**config.mk**
```make
export PLATFORM = ihp-sg13g2
export DESIGN_NAME = panda_fetch_unit
export DESIGN_NICKNAME = d
export VERILOG_FILES = /design/src/rtl/panda_pkg.sv /design/src/rtl/panda_fifo.sv /design/src/rtl/panda_fetch_unit.sv
export SDC_FILE = /design/constraint.sdc
export NUM_CORES = 1
export LEC_CHECK = 0
export BUFFER_PORTS_ARGS = -buffer_cell sg13g2_buf_4
export CAP_MARGIN = 10
export CORE_MARGIN = 24
export CORE_UTILIZATION = 30
export CTS_CLUSTER_SIZE = 8
export DETAILED_ROUTE_END_ITERATION = 8
export PLACE_DENSITY = 0.44
export SETUP_SLACK_MARGIN = 0.1
export SLEW_MARGIN = 25
export SYNTH_ARGS = -nofsm -noshare
export SYNTH_HDL_FRONTEND = slang
export SYNTH_SLANG_ARGS = --single-unit
export TNS_END_PERCENT = 30
```
**constraint.sdc**
```tcl
create_clock -name clk_i -period 2.1 [get_ports clk_i]
set_input_delay 0.315 -clock clk_i [delete_from_list [all_inputs] [get_ports clk_i]]
set_output_delay 0.315 -clock clk_i [all_outputs]
set_load 0.03 [all_outputs]
```
**src/rtl/panda_pkg.sv**
```systemverilog
// Shared types for the Panda fetch unit.
// - fetch_state_e : fetch sequencer states
// - fetch_entry_t : one prefetch FIFO entry {instruction word, its PC}
package panda_pkg;

  localparam int unsigned XLEN    = 32;
  localparam int unsigned ENTRY_W = 2 * XLEN;

  typedef enum logic [1:0] {
    FETCH_BOOT  = 2'd0,
    FETCH_RUN   = 2'd1,
    FETCH_DRAIN = 2'd2
  } fetch_state_e;

  typedef struct packed {
    logic [XLEN-1:0] instr;
    logic [XLEN-1:0] pc;
  } fetch_entry_t;

endpackage

```
**src/rtl/panda_fifo.sv**
```systemverilog
// Synchronous FIFO with flush; the head entry is presented on data_o.
// Ports: clk_i/rst_ni, flush_i (empties the FIFO, wins over push/pop),
//        push_i/data_i, pop_i, data_o (head), full_o, empty_o, count_o.
// A push on a full FIFO is accepted only when a pop frees the slot in the same cycle.
module panda_fifo #(
  parameter int unsigned WIDTH = 32,
  parameter int unsigned DEPTH = 2,
  localparam int unsigned CNT_W = $clog2(DEPTH + 1)
) (
  input  logic             clk_i,
  input  logic             rst_ni,
  input  logic             flush_i,
  input  logic             push_i,
  input  logic [WIDTH-1:0] data_i,
  input  logic             pop_i,
  output logic [WIDTH-1:0] data_o,
  output logic             full_o,
  output logic             empty_o,
  output logic [CNT_W-1:0] count_o
);

  localparam int unsigned PTR_W = (DEPTH > 1) ? $clog2(DEPTH) : 1;

  logic [WIDTH-1:0] mem_q [DEPTH];
  logic [PTR_W-1:0] wr_q;
  logic [PTR_W-1:0] rd_q;
  logic [CNT_W-1:0] cnt_q;
  logic             do_push;
  logic             do_pop;

  function automatic logic [PTR_W-1:0] ptr_inc(input logic [PTR_W-1:0] p);
    return (p == PTR_W'(DEPTH - 1)) ? '0 : p + PTR_W'(1);
  endfunction

  assign empty_o = (cnt_q == '0);
  assign full_o  = (cnt_q == CNT_W'(DEPTH));
  assign count_o = cnt_q;
  assign data_o  = mem_q[rd_q];
  assign do_pop  = pop_i & ~empty_o;
  assign do_push = push_i & (~full_o | do_pop);

  // Storage is reset so the head reads as zero out of reset.
  always_ff @(posedge clk_i or negedge rst_ni) begin
    if (!rst_ni) begin
      for (int i = 0; i < int'(DEPTH); i++) mem_q[i] <= '0;
      wr_q  <= '0;
      rd_q  <= '0;
      cnt_q <= '0;
    end else if (flush_i) begin
      wr_q  <= '0;
      rd_q  <= '0;
      cnt_q <= '0;
    end else begin
      if (do_push) begin
        mem_q[wr_q] <= data_i;
        wr_q        <= ptr_inc(wr_q);
      end
      if (do_pop) rd_q <= ptr_inc(rd_q);
      cnt_q <= cnt_q + CNT_W'(do_push) - CNT_W'(do_pop);
    end
  end

  a_no_overflow: assert property (@(posedge clk_i) disable iff (!rst_ni)
    !(push_i && full_o && !pop_i && !flush_i));

endmodule

```
**src/rtl/panda_fetch_unit.sv**
```systemverilog
// Decoupled instruction fetch: req/gnt/rvalid memory side, valid/ready decode side.
// Ports: clk_i/rst_ni; redirect_i/redirect_pc_i (new fetch PC, flush);
//        instr_valid_o/instr_ready_i/instr_o/instr_pc_o toward decode;
//        instr_req_o/instr_addr_o/instr_gnt_i/instr_rvalid_i/instr_rdata_i toward memory.
module panda_fetch_unit
  import panda_pkg::*;
#(
  parameter logic [31:0] BOOT_ADDR       = 32'h0000_0000,
  parameter int unsigned FIFO_DEPTH      = 2,
  parameter int unsigned MAX_OUTSTANDING = 2
) (
  input  logic        clk_i,
  input  logic        rst_ni,
  input  logic        redirect_i,
  input  logic [31:0] redirect_pc_i,
  output logic        instr_valid_o,
  input  logic        instr_ready_i,
  output logic [31:0] instr_o,
  output logic [31:0] instr_pc_o,
  output logic        instr_req_o,
  output logic [31:0] instr_addr_o,
  input  logic        instr_gnt_i,
  input  logic        instr_rvalid_i,
  input  logic [31:0] instr_rdata_i
);

  localparam int unsigned CNT_W  = $clog2(MAX_OUTSTANDING + 1);
  localparam int unsigned FCNT_W = $clog2(FIFO_DEPTH + 1);

  fetch_state_e      state_q;
  logic [31:0]       fetch_pc_q;
  logic [31:0]       pend_addr_q;
  logic              pend_q;
  logic              stale_q;
  logic [CNT_W-1:0]  out_cnt_q;
  logic [CNT_W-1:0]  discard_q;

  logic              pop;
  logic              gnt_fire;
  logic              rv_fire;
  logic              hold;
  logic              credit;
  logic              push_fifo;
  logic [31:0]       used;
  logic [CNT_W-1:0]  out_next;
  logic [CNT_W-1:0]  redir_discard;

  fetch_entry_t      push_entry;
  fetch_entry_t      head_entry;
  logic              fifo_empty;
  logic              fifo_full;
  logic [FCNT_W-1:0] fifo_count;
  logic [31:0]       pcq_head;
  logic              pcq_full;
  logic              pcq_empty;
  logic [CNT_W-1:0]  pcq_count;
  logic              unused_sink;

  // Request/credit datapath. A same-cycle pop frees a slot so streaming has no bubbles.
  always_comb begin
    pop           = instr_valid_o & instr_ready_i;
    rv_fire       = instr_rvalid_i & (out_cnt_q != '0);
    used          = 32'(out_cnt_q) + 32'(fifo_count) - 32'(pop);
    credit        = (used < FIFO_DEPTH) && (32'(out_cnt_q) < MAX_OUTSTANDING);
    instr_req_o   = pend_q | ((state_q == FETCH_RUN) & credit);
    instr_addr_o  = pend_q ? pend_addr_q : fetch_pc_q;
    gnt_fire      = instr_req_o & instr_gnt_i;
    hold          = instr_req_o & ~instr_gnt_i;
    out_next      = out_cnt_q + CNT_W'(gnt_fire) - CNT_W'(rv_fire);
    // Responses still due after a redirect, plus a held request that is not yet granted.
    redir_discard = out_next + CNT_W'(hold);
    push_fifo     = rv_fire & ~redirect_i & (discard_q == '0);
    push_entry    = '{instr: instr_rdata_i, pc: pcq_head};
  end

  assign instr_valid_o = ~fifo_empty;
  assign instr_o       = head_entry.instr;
  assign instr_pc_o    = head_entry.pc;
  assign unused_sink   = ^{fifo_full, pcq_full, pcq_empty, pcq_count, redirect_pc_i[1:0]};

  // Sequencer: state, fetch PC, in-flight and discard counters, held request.
  always_ff @(posedge clk_i or negedge rst_ni) begin
    if (!rst_ni) begin
      state_q     <= FETCH_BOOT;
      fetch_pc_q  <= BOOT_ADDR;
      pend_addr_q <= '0;
      pend_q      <= 1'b0;
      stale_q     <= 1'b0;
      out_cnt_q   <= '0;
      discard_q   <= '0;
    end else begin
      out_cnt_q <= out_next;
      pend_q    <= hold;
      if (hold) pend_addr_q <= instr_addr_o;
      if (redirect_i) begin
        fetch_pc_q <= {redirect_pc_i[31:2], 2'b00};
        discard_q  <= redir_discard;
        stale_q    <= hold;
        state_q    <= (redir_discard != '0) ? FETCH_DRAIN : FETCH_RUN;
      end else begin
        if (gnt_fire) stale_q <= 1'b0;
        // A stale held request completes at its old address without advancing the PC.
        if (gnt_fire && !(pend_q && stale_q)) fetch_pc_q <= fetch_pc_q + 32'd4;
        if (rv_fire && (discard_q != '0)) discard_q <= discard_q - CNT_W'(1);
        case (state_q)
          FETCH_BOOT:  state_q <= FETCH_RUN;
          FETCH_RUN:   state_q <= FETCH_RUN;
          FETCH_DRAIN: begin
            if ((discard_q == '0) || (rv_fire && (discard_q == CNT_W'(1))))
              state_q <= FETCH_RUN;
          end
          default:     state_q <= FETCH_BOOT;
        endcase
      end
    end
  end

  panda_fifo #(.WIDTH(ENTRY_W), .DEPTH(FIFO_DEPTH)) u_prefetch (
    .clk_i   (clk_i),
    .rst_ni  (rst_ni),
    .flush_i (redirect_i),
    .push_i  (push_fifo),
    .data_i  (push_entry),
    .pop_i   (pop),
    .data_o  (head_entry),
    .full_o  (fifo_full),
    .empty_o (fifo_empty),
    .count_o (fifo_count)
  );

  // PCs of granted requests, consumed in order as responses return.
  panda_fifo #(.WIDTH(32), .DEPTH(MAX_OUTSTANDING)) u_pc_queue (
    .clk_i   (clk_i),
    .rst_ni  (rst_ni),
    .flush_i (1'b0),
    .push_i  (gnt_fire),
    .data_i  (instr_addr_o),
    .pop_i   (rv_fire),
    .data_o  (pcq_head),
    .full_o  (pcq_full),
    .empty_o (pcq_empty),
    .count_o (pcq_count)
  );

  a_rvalid_expected: assert property (@(posedge clk_i) disable iff (!rst_ni)
    instr_rvalid_i |-> (out_cnt_q != '0));

endmodule

```
* Word-level counts from Yosys, hierarchy flattened
Index checks and enable logic that the tools add are counted.
** Storage, ports and cells
- Logic and storage cells :: 125
- Register bits after elaboration :: 272
- Bits of input ports :: 70
- Output and inout bits :: 98
** Cells by class
- Equal/unequal tests :: 6
- $add $sub $neg :: 15
- Bitwise operators :: 24
- Muxes and demuxes :: 32
- Reductions and logical operators :: 23
- Magnitude comparators :: 8
** Operators with widths (number)
- two-way mux 64 bit :: 4
- two-way mux 32 bit :: 7
- bitwise mux 128 bit :: 1
- bitwise mux 64 bit :: 1
- demux 64 bit (select 1 bit) :: 1
- adder 32 x 3 -> 32 bit, second input constant :: 1
- demux 32 bit (select 1 bit) :: 1
- < comparator 32 x 2 -> 1 bit, second input constant :: 1
- nonzero test 2 bit :: 8
- two-way mux 2 bit :: 6
- AND 1 bit :: 11
- two-way mux 1 bit :: 10
- adder 2 x 1 -> 2 bit :: 4
- greater-or-equal comparator 2 bit, second input constant :: 4
- logical NOT 2 bit :: 4
- NOT 1 -> 2 bit :: 4
- logical AND 1 bit :: 7
- equality test 2 bit, second input constant :: 3
- NOT 1 bit :: 6
- subtractor 2 x 1 -> 2 bit :: 3
- adder 1 bit, second input constant :: 4
- equality test 2 x 1 -> 1 bit, second input constant :: 2
- < comparator 2 x 1 -> 1 bit, second input constant :: 2
- one-hot mux 2 bit (2 select lines) :: 1
- 10 further kinds :: 12

* Logic depth before layout (Yosys ltp)
Gate-level depths: netlist of the first run.
- Depth after elaboration :: 15
- Depth in mapped cells :: 12

* Modules after synthesis
From an unflattened synthesis of the first run, not the netlist that was laid out.
** Second synthesis, totals
- Cell total of the unflattened synthesis :: 1010
- Area, all modules :: 23548.6 µm²
** Modules (own cells, without submodules)
- panda_fifo at u_prefetch :: sequential area each 6466.5 µm², area each 10706.8 µm², instances 1, cells an instance 372
- panda_fetch_unit :: sequential area each 3429.2 µm², area each 7367.8 µm², instances 1, cells an instance 440
- panda_fifo at u_pc_queue :: sequential area each 3331.2 µm², area each 5474.0 µm², instances 1, cells an instance 198

* Worst setup path before layout of the first run
Ideal clock, no wire load.
- Path kind :: input -> register
- From :: input instr_rvalid_i
- To :: register u_prefetch.mem_q[102] in the netlist's numbering
- Required time :: 1978 ps
- Slack :: 682 ps
- Arrival time :: 1296 ps
- Stages on the path :: 9
- Path through :: o21ai_1 buf_4 or2_1 buf_4 or4_1 nor2_1 buf_2 buf_2 mux2_1
** Between the ends
- Longest elaborated chain between the ends :: 5
** Ends and longest elaborated chain
- start: declaration :: line panda_fetch_unit.sv:23 : input logic instr_rvalid_i,
- AND 1 bit :: line panda_fetch_unit.sv:62 : rv_fire = instr_rvalid_i & (out_cnt_q != '0);
- AND 1 bit (2 in series) :: line panda_fetch_unit.sv:72 : push_fifo = rv_fire & ~redirect_i & (discard_q == '0);
- AND 1 bit :: line panda_fifo.sv:40 : assign do_push = push_i & (~full_o | do_pop);
- AND reduction 2 bit (no line)
- end signal: indexed assignment :: line panda_fifo.sv:55 : mem_q[wr_q] <= data_i;
- end: declaration :: line panda_fifo.sv:24 : logic [WIDTH-1:0] mem_q [DEPTH];
Every way passes these cells.
A chain may end at the register's enable or synchronous reset.

* Worst setup path in the final report of the first run
- From :: register out_cnt_q[0]
- To :: output instr_req_o
** Between the ends
- Longest elaborated chain between the ends :: 6
- Elaborated cells between the ends (all ways) :: 7
- Classes of those cells :: add/sub (2); order compare (2); bitwise (2); reduce/logical (1)
** Ends and longest elaborated chain
- start: declaration :: line panda_fetch_unit.sv:35 : logic [CNT_W-1:0] out_cnt_q;
- start signal: assignment :: line panda_fetch_unit.sv:92 : out_cnt_q <= out_next;
- adder 2 x 2 -> 3 bit :: line panda_fetch_unit.sv:63 : used = 32'(out_cnt_q) + 32'(fifo_count) - 32'(pop);
- subtractor 3 x 1 -> 4 bit :: line panda_fetch_unit.sv:63
- < comparator 32 x 2 -> 1 bit :: line panda_fetch_unit.sv:64 : credit = (used < FIFO_DEPTH) && (32'(out_cnt_q) < MAX_OUTSTANDING);
- logical AND 1 bit * :: line panda_fetch_unit.sv:64
- AND 1 bit * :: line panda_fetch_unit.sv:65 : instr_req_o = pend_q | ((state_q == FETCH_RUN) & credit);
- bitwise OR 1 bit * :: line panda_fetch_unit.sv:65
- end: declaration :: line panda_fetch_unit.sv:20 : output logic instr_req_o,
Every way passes the cells marked *; elsewhere a longest branch is shown, timed or not.

==> flow_metrics.env, run 1 <==
export IMPL_status="finished, final reports clean"
export IMPL_ctsHoldBuffers=0
export IMPL_ys_ff_latch=270
export IMPL_worstPathRequired_ps=1780
export IMPL_die_h_um=326.6
export IMPL_grt_antenna_before_repair=0
export IMPL_ys_seq_area_frac=0.5680
export IMPL_netlist_instances=1248
export IMPL_p_clk_frac=0.233
export IMPL_tns_ps=0
export IMPL_leakage_nw=3209
export IMPL_min_to="fetch_pc_q[16]"
export IMPL_routabilityCongestion=0.5256
export IMPL_pwr_share_seq=0.482
export IMPL_fmax_mhz=554.6
export IMPL_viasPerCell=6.054
export IMPL_reg2reg_slack_ps=440
export IMPL_power_switching_mw=5.758
export IMPL_relSlewSlack=0.8352
export IMPL_n_tap_cell=0
export IMPL_cp_end_kind="output pin"
export IMPL_fin_cells=1556
export IMPL_h_tree_depth=3
export IMPL_synth_top_cells_by_count="dfrbpq_1, nand2_1, a21oi_1"
export IMPL_remaining_drc_errors=0
export IMPL_worst_slew_pin_slew_ps=413.1
export IMPL_initial_core_util=0.3031
export IMPL_grt_pass1_wl_mm=74.73
export IMPL_r2r_cells=7
export IMPL_cts_sinks=270
export IMPL_syn_area_um2=23290
export IMPL_drv_fanout=0
export IMPL_antenna_left=0
export IMPL_cts_tree="done"
export IMPL_yosysMostFrequentCell="dfrbpq_1"
export IMPL_cts_path_max_buffers=3
export IMPL_postCtsSetupRepairBufs=0
export IMPL_rows=73
export IMPL_cts_inserted_buffers=43
export IMPL_ir_drop_uv=8965
export IMPL_area_delta_synth_final_pct=21.93
export IMPL_cp_arrival_ps=1490
export IMPL_avgSynthCellArea_um2=18.66
export IMPL_dr_total_vias=9420
export IMPL_drt_first_pass_iters=4
export IMPL_ios=168
export IMPL_hp_start="redirect_pc_i[16]"
export IMPL_fin_worst_skew_ps=3.920
export IMPL_num_antenna_cells=0
export IMPL_internal_power_mw=15.85
export IMPL_place_hpwl_mm=38.61
export IMPL_grt_start_max_net_pins=9
export IMPL_rr_endpoint="fetch_pc_q[30]"
export IMPL_synth_warning_count=1
export IMPL_layout_drive_gt1_share=0.1671
export IMPL_fin_crit_sh=0.8586
export IMPL_synth_fp_nets=1318
export IMPL_die_w_um=326.6
export IMPL_synth_top_area_frac=0.5680
export IMPL_r2r_start="fetch_pc_q[2]"
export IMPL_grtUsageTotal=0.06033
export IMPL_synth_top_cell_by_area="dfrbpq_1"
export IMPL_drtIter0Drc=281
export IMPL_crit_fanout=6
export IMPL_finalSetupViolations=0
export IMPL_grt_pass1_vias=10530
export IMPL_synthTopCellsByArea="dfrbpq_1, mux2_1, a21oi_1"
export IMPL_p_comb_frac=0.286
export IMPL_hold_violations=0
export IMPL_cp_start_kind="flip-flop"
export IMPL_fin_nets=1621
export IMPL_root_buffer="buf_16"
export IMPL_timing_final_max_slew_violations=0
export IMPL_synth_ff_type="dfrbpq_1"
export IMPL_rsz0062_at_grt="true"
export IMPL_routedWlPerCell_um=31.47
export IMPL_gr_total_overflow=0
export IMPL_drt_total_wl_mm=48.96
export IMPL_synth_cell_types=34
export IMPL_core_um2=76820
export IMPL_die_area_um2=106700
export IMPL_holdCritPathClass="input port to flip-flop"
export IMPL_drv_cap=0
export IMPL_hold_path_cell_count=3
export IMPL_cts_resized=0
export IMPL_path_class="flip-flop to output pin"
export IMPL_dpl_cell_count=1506
export IMPL_clkSlewWorstSetupHoldPaths_ps=30
export IMPL_p_per_area_nw_per_um2=761.3
export IMPL_swShare=0.2664
export IMPL_clk_latency_ps=270
export IMPL_period_minus_slack_ps=1803
export IMPL_portBuffers=165
==> how the worst max path moves through the flow <==
stage                   start                     to  slack, ps  cells after the start
6_report         out_cnt_q[0]            instr_req_o        300                      6
5_1_grt          out_cnt_q[0]            instr_req_o         90                      6
4_1_cts                pend_q        instr_addr_o[2]        130                      7
3_5_place_dp   instr_rvalid_i  u_prefetch.mem_q[117]        320                      8
3_3_place_gp   instr_rvalid_i  u_prefetch.mem_q[116]        350                      8
2_1_floorplan  instr_rvalid_i  u_prefetch.mem_q[102]        680                      9
==> power groups by stage <==
stage | Sequential, mW | Combinational, mW | Clock, mW
floorplan | 10.2 | 3.96 | 0
global placement | 10.5 | 6.30 | 0
detailed placement | 10.5 | 6.34 | 0
CTS | 10.4 | 6.37 | 5.10
global route | 10.6 | 6.90 | 5.30
finish | 10.4 | 6.18 | 5.03
==> per-stage QoR <==
stage | cell area [µm²] | utilization | setup WS (ps) | power, mW | hold slack, ps
6_report | 28390 | 0.3696 | 297.0 | 21.61 | 208.8
5_1_grt | 28390 | 0.3696 | 87.49 | 22.78 | 172.9
3_5_place_dp | 26160 | 0.3405 | 322.7 | 16.82 | 267.9
3_3_place_gp | 26160 | 0.3405 | 349.0 | 16.76 | 265.7
4_1_cts | 28390 | 0.3695 | 131.9 | 21.89 | 165.2
2_1_floorplan | 23290 | - | 682.2 | 14.18 | 256.9
==> layout by cell type, fill, tap and decap left out, types with 49 or more instances in the layout <==
cell type and count:
inv_1 50, nor2_1 83, dfrbpq_1 270, buf_1 152
o21ai_1 130, buf_4 172, mux2_1 132, a21oi_1 133
buf_16 49, nand2_1 142
==> sequential cells by signal (all words and copies together) (netlist names), 2 cells and up <==
name	flops
pend_addr_q	32
u_prefetch.mem_q	128
discard_q	2
out_cnt_q	2
u_pc_queue.mem_q	64
u_prefetch.count_o	2
fetch_pc_q	30
u_pc_queue.count_o	2
state_q	2
==> layout make-up <==
type                    instances  area [µm²]
clock buffers                  49        2223
inverters                      50       272.2
clock inverters                 1       7.258
fillers                      4849       48430
multi-input cells             831        8709
repair buffers                355        3954
flip-flops and latches        270       13230
==> metal layers <==
metal	up-vias	GRT usage	part of all wire	routed length, µm
Metal3	37	0.1133	0.52	25360
Metal5	-	0	0	0
Metal4	0	0	0.0055	271
Metal2	4310	0.1288	0.48	23330
Metal1	5073	-	-	-
==> worst max-delay path, stage by stage, from the launching register on <==
cell and delay [ps]:
dfrbpq_1 250, nor2b_1 190, nor2_1 70, a221oi_1 370, buf_1 190, inv_1 60
buf_4 100
==> logic make-up (layout without fill, tap and decap cells) <==
group,after synthesis,count (layout),share of synthesized area
xor gates and xnor gates,33,33,0.02057
AOI/OAI and AO/OA,276,276,0.1093
DFF,270,270,0.5680
and+or+nand+nor,390,390,0.1410
buffers and inverters,147,455,0.05821
muxes,132,132,0.1029
(Power assumes the default switching activity.)
==> run 2, diff against run 1 <==
==> constraint.sdc (replaced) <==
create_clock -name clk_i -period 1.8 [get_ports clk_i]
set_input_delay 0.36 -clock clk_i [delete_from_list [all_inputs] [get_ports clk_i]]
set_output_delay 0.36 -clock clk_i [all_outputs]
set_load 0.03 [all_outputs]
==> run 2 against run 1 <==
Sequential cell count unchanged. Count of clock-buffer cells in the layout unchanged. Clock skew increased by 2.2 ps. Register-to-register slack got worse by 180 ps. Die area unchanged. Core utilization increased by 0.58 points. Cell area increased by 1.6%. Final cell count increased by 1.9%. Global-route usage about the same.
==> flow_metrics.env, run 2 (synthesis results as in run 1) <==
export IMPL_relSlewSlack=0.8553
export IMPL_dpl_cell_count=1532
export IMPL_drt_total_wl_mm=49.06
export IMPL_top_register="u_prefetch.mem_q"
export IMPL_clk_latency_ps=270
export IMPL_wl_metal3_mm=25.63
export IMPL_root_buffer="buf_16"
export IMPL_core_um2=76820
export IMPL_cts_tree="done"
export IMPL_routabilityCongestion=0.5243
export IMPL_n_tap_cell=0
export IMPL_crit_fanout=4
export IMPL_final_common_cell="dfrbpq_1"
export IMPL_setup_worst_path_start="out_cnt_q[0]"
export IMPL_cpPeakStageDelay_ps=240
export IMPL_hold_violations=0
export IMPL_antenna_left=0
export IMPL_rows=73
export IMPL_routedWlPerCell_um=30.93
export IMPL_p_per_area_nw_per_um2=883.1
export IMPL_hold_slack_ps=253.5
export IMPL_h_tree_depth=3
export IMPL_die_h_um=326.6
export IMPL_grtUsageTotal=0.05983
export IMPL_drtIter0Drc=337
export IMPL_hp_start="redirect_pc_i[3]"
export IMPL_mostFrequentLayoutCells="dfrbpq_1, buf_4, buf_1"
export IMPL_cp_start_kind="flip-flop"
export IMPL_cp_end_kind="output pin"
export IMPL_gr_total_overflow=0
export IMPL_finalSetupViolations=0
export IMPL_die_area_um2=106700
export IMPL_die_w_um=326.6
export IMPL_worstPathRequired_ps=1440
export IMPL_fin_nets=1651
export IMPL_cp_arrival_ps=1260
export IMPL_portBuffers=165
export IMPL_worstPathCellList="nand2b_1 -> nand2_1 -> a221oi_1 -> buf_4 -> inv_1 -> buf_4"
export IMPL_drt_first_pass_iters=4
export IMPL_drv_fanout=0
export IMPL_period_minus_slack_ps=1622
export IMPL_holdCritPathClass="input port to flip-flop"
export IMPL_ctsHoldBuffers=0
export IMPL_wl_metal4_um=335
export IMPL_grt_start_max_net_pins=9
export IMPL_use_metal4=0.0005168
export IMPL_cp_num_buf_inv=3
export IMPL_place_hpwl_mm=38.72
export IMPL_cts_sinks=270
export IMPL_r2r_start="out_cnt_q[1]"
export IMPL_grt_busiest_layer="Metal2"
export IMPL_timing_final_max_slew_violations=0
export IMPL_rsz0062_at_grt="true"
export IMPL_wl_metal2_mm=23.10
export IMPL_placed_cell_area_um2=26520
export IMPL_cts_path_max_buffers=3
export IMPL_largest_register_ffs=128
export IMPL_ir_drop_uv=19770
export IMPL_leakage_nw=3185
export IMPL_clkSlewWorstSetupHoldPaths_ps=20
export IMPL_grt_metal2_usage=0.1257
export IMPL_num_antenna_cells=0
export IMPL_grt_pass1_wl_mm=74.10
export IMPL_top_regs="u_prefetch.mem_q x128, u_pc_queue.mem_q x64, pend_addr_q x32"
export IMPL_worst_slew_pin_slew_ps=362.9
export IMPL_layout_drive_gt1_share=0.1828
export IMPL_remaining_drc_errors=0
export IMPL_drv_cap=0
export IMPL_dr_total_vias=9565
export IMPL_initial_core_util=0.3031
export IMPL_path_class="flip-flop to output pin"
export IMPL_grt_pass1_vias=10470
export IMPL_area_delta_synth_final_pct=23.84
export IMPL_grt_antenna_before_repair=0
export IMPL_critPathSlowestCell="a221oi_1"
export IMPL_cts_inserted_buffers=43
export IMPL_metal3_usage=0.1136
export IMPL_cpLargestDelayFamily="buffers and inverters"
export IMPL_fmax_mhz=616.5
export IMPL_fin_worst_skew_ps=6.158
export IMPL_final_area_um2=28840
export IMPL_ios=168
export IMPL_crit_top_cell="buf_4"
export IMPL_fin_cells=1586
export IMPL_status="finished, final reports clean"
export IMPL_fin_crit_sh=0.9012
export IMPL_viasPerCell=6.031
run 2: what timing repair did:
action,in CTS,in global routing
pin swaps,1,1
endpoints found under the hold margin,0,0
setup buffers,1,3
endpoints found under the setup margin,20,29
gates resized for setup,5,9
run 2: worst reg2reg max path, delay by kind of cell (launching register included):
kind,cells,stage delay (ps)
DFF,1,230
buffers and inverters,3,370
and+or+nand+nor,3,540
muxes,1,180
AOI/OAI and AO/OA,1,110
run 2: per-stage QoR:
step	setup slack (ps)	setup TNS [ps]	power (mW)	util
after floorplan	337.2	0	16.55	-
after global placement	80.57	0	19.74	0.3452
after detailed placement	81.85	0	19.79	0.3452
after CTS	77.69	0	25.74	0.3746
after global routing	-5.797	-5.797	26.84	0.3754
final	177.8	0	25.46	0.3754
run 2: path summary, 6_finish.rpt:
check	end	slack [ps]	cells past startpoint
worst max-delay path	instr_req_o	180	6
worst min-delay path	fetch_pc_q[3]	250	3
worst max register to register	u_prefetch.mem_q[124]	260	8
worst min register to register	pend_addr_q[0]	270	1
max in group asynchronous	u_prefetch.mem_q[84]	860	4
min in group asynchronous	fetch_pc_q[18]	330	1
run 2: layout make-up:
class | instances | area, µm²
clock inverter | 1 | 7.258
fill | 4857 | 47990
inverter | 50 | 272.2
timing repair buffer | 385 | 4349
clock buffer | 49 | 2223
sequential | 270 | 13230
multi-input combinational | 831 | 8756
run 2: routing by layer:
| layer | up-vias | share of wire |
|---|---|---|
| Metal5 | - | 0 |
| Metal4 | 0 | 0.0068 |
| Metal3 | 46 | 0.52 |
| Metal2 | 4399 | 0.47 |
| Metal1 | 5120 | - |
run 2: where the power goes:
group,switching (mW),internal (mW)
Clock,1.89,3.96
Sequential,0.761,11.4
Combinational,4.12,3.37
==> run 3, diff against run 2 <==
- CORE_ASPECT_RATIO: default -> 0.5
- CTS_CLUSTER_DIAMETER: default -> 50
==> run 3 against run 2 <==
Clock power grew 7.7%. Count of clock-buffer cells in the layout grew 6. Final cell count grew 0.95%. Critical path depth grew 1. Critical path type is now flip-flop to flip-flop.
==> flow_metrics.env, run 3 (synthesis results as in run 1) <==
export IMPL_status="finished, final reports clean"
export IMPL_cp_end_kind="flip-flop"
export IMPL_place_hpwl_mm=40.33
export IMPL_relSlewSlack=0.8940
export IMPL_path_class="flip-flop to flip-flop"
export IMPL_rsz0062_at_grt="true"
export IMPL_die_h_um=245.0
export IMPL_die_w_um=442.0
export IMPL_dr_total_vias=9610
export IMPL_finalSetupViolations=0
export IMPL_fmax_mhz=631.0
export IMPL_place_ws_ps=103.8
export IMPL_routabilityCongestion=0.4842
export IMPL_leakage_nw=3131
export IMPL_final_fill_count=4694
export IMPL_rows=51
export IMPL_ir_drop_uv=15760
export IMPL_cts_sinks=270
export IMPL_fin_crit_sh=0.8804
export IMPL_worstPathCellList="nand4_1 -> nor3_2 -> nand4_1 -> buf_1 -> nor4_1 -> xnor2_1 -> o21ai_1"
export IMPL_wl_metal4_um=212
export IMPL_routedWlPerCell_um=31.57
export IMPL_mostFrequentLayoutCells="dfrbpq_1, buf_4, buf_1"
export IMPL_portBuffers=165
export IMPL_grt_pass1_vias=10400
export IMPL_internal_power_mw=19.02
export IMPL_cts_path_max_buffers=3
export IMPL_hold_violations=0
export IMPL_multi_input_area_um2=8751
export IMPL_fin_nets=1657
export IMPL_gr_total_overflow=0
export IMPL_num_antenna_cells=0
export IMPL_remaining_drc_errors=0
export IMPL_p_per_area_nw_per_um2=891.6
export IMPL_layout_drive_gt1_share=0.1911
export IMPL_cp_start_kind="flip-flop"
export IMPL_crit_top_cell="nand4_1"
export IMPL_antenna_left=0
export IMPL_grt_pass1_wl_mm=76.34
export IMPL_initial_core_util=0.3069
export IMPL_wl_metal2_mm=27.60
export IMPL_worst_slew_pin_slew_ps=265.7
export IMPL_crit_fanout=6
export IMPL_largest_register_ffs=128
export IMPL_setup_ws_ps=215.2
export IMPL_drv_fanout=0
export IMPL_worstPathRequired_ps=1950
export IMPL_cpPeakStageDelay_ps=240
export IMPL_cp_arrival_ps=1730
export IMPL_hp_start="redirect_pc_i[12]"
export IMPL_root_buffer="buf_16"
export IMPL_ctsHoldBuffers=0
export IMPL_drt_total_wl_mm=50.55
export IMPL_area_delta_synth_final_pct=25.03
export IMPL_setup_worst_path_start="fetch_pc_q[4]"
export IMPL_final_common_cell="dfrbpq_1"
export IMPL_top_register="u_prefetch.mem_q"
export IMPL_grtUsageTotal=0.06008
export IMPL_seq_area_um2=13230
export IMPL_core_um2=75880
export IMPL_h_tree_depth=3
export IMPL_viasPerCell=6.002
export IMPL_holdCritPathClass="input port to flip-flop"
export IMPL_die_area_um2=108300
export IMPL_r2r_start="fetch_pc_q[4]"
export IMPL_swShare=0.2671
export IMPL_grt_antenna_before_repair=0
export IMPL_clkSlewWorstSetupHoldPaths_ps=20
export IMPL_clk_latency_ps=270
export IMPL_drv_cap=0
export IMPL_cts_tree="done"
export IMPL_fin_worst_skew_ps=5.214
export IMPL_top_regs="u_prefetch.mem_q x128, u_pc_queue.mem_q x64, pend_addr_q x32"
export IMPL_grt_start_max_net_pins=9
export IMPL_tns_ps=0
export IMPL_p_comb_frac=0.289
export IMPL_power_switching_mw=6.932
export IMPL_wl_metal3_mm=22.74
export IMPL_drtIter0Drc=335
export IMPL_cts_inserted_buffers=48
export IMPL_p_clk_frac=0.243
export IMPL_timing_final_max_slew_violations=0
export IMPL_critPathSlowestCell="dfrbpq_1"
export IMPL_n_tap_cell=0
export IMPL_drt_first_pass_iters=4
export IMPL_period_minus_slack_ps=1585
export IMPL_pwr_share_seq=0.468
export IMPL_ios=168
run 3: final timing paths:
path	to	cells past startpoint	slack (ps)
worst min-delay path	fetch_pc_q[12]	3	250
worst min register to register	pend_addr_q[1]	1	270
worst max-delay path	fetch_pc_q[30]	7	220
worst max register to register	fetch_pc_q[30]	7	220
max in group asynchronous	u_prefetch.mem_q[65]	5	760
min in group asynchronous	u_prefetch.mem_q[41]	1	350
run 3: timing repair:
| item | in CTS | in global routing |
|---|---|---|
| setup buffers | 1 | 4 |
| gates cloned | 0 | 0 |
| endpoints found under the setup margin | 51 | 31 |
| resized for setup | 13 | 9 |
| pin swaps | 1 | 1 |
run 3: layout make-up:
cell class                      instances  share of cell area
Multi-Input combinational cell        831              0.3006
Clock buffer                           55             0.08270
Inverter                               50            0.009348
Sequential cell                       270              0.4545
Timing Repair Buffer                  386              0.1505
Clock inverter                          9            0.002368
run 3: metal layers:
layer,share of wire,vias to the layer above,global-route usage
Metal1,-,5161,-
Metal2,0.55,4390,0.1439
Metal3,0.45,59,0.1004
Metal4,0.0042,0,0
Metal5,0,-,0
run 3: power by group through the flow:
| stage | Sequential (mW) | Clock [mW] | Combinational, mW |
|---|---|---|---|
| after floorplan | 11.9 | 0 | 4.62 |
| after global placement | 12.1 | 0 | 7.49 |
| after detailed placement | 12.2 | 0 | 7.59 |
| after CTS | 12.2 | 6.40 | 7.66 |
| after global routing | 12.3 | 6.63 | 8.33 |
| final | 12.2 | 6.30 | 7.51 |
run 3: metrics by stage:
stage | total power [mW] | util | instances | hold slack, ps | instance area [µm²]
2_1_floorplan | 16.55 | - | 1248 | 256.9 | 23290
3_3_place_gp | 19.64 | 0.3494 | 1531 | 268.2 | 26510
3_5_place_dp | 19.81 | 0.3495 | 1532 | 270.1 | 26520
4_1_cts | 26.23 | 0.3829 | 1597 | 203.2 | 29050
5_1_grt | 27.29 | 0.3837 | 1601 | 202.1 | 29110
6_report | 25.96 | 0.3837 | 1601 | 254.1 | 29110
run 3: worst max-delay path, delay by kind of cell (launching register included):
kind	cells	cell delay, ps
simple gates	4	850
flops	1	240
buf+inv	1	160
xor+xnor	1	140
compound gates	1	70
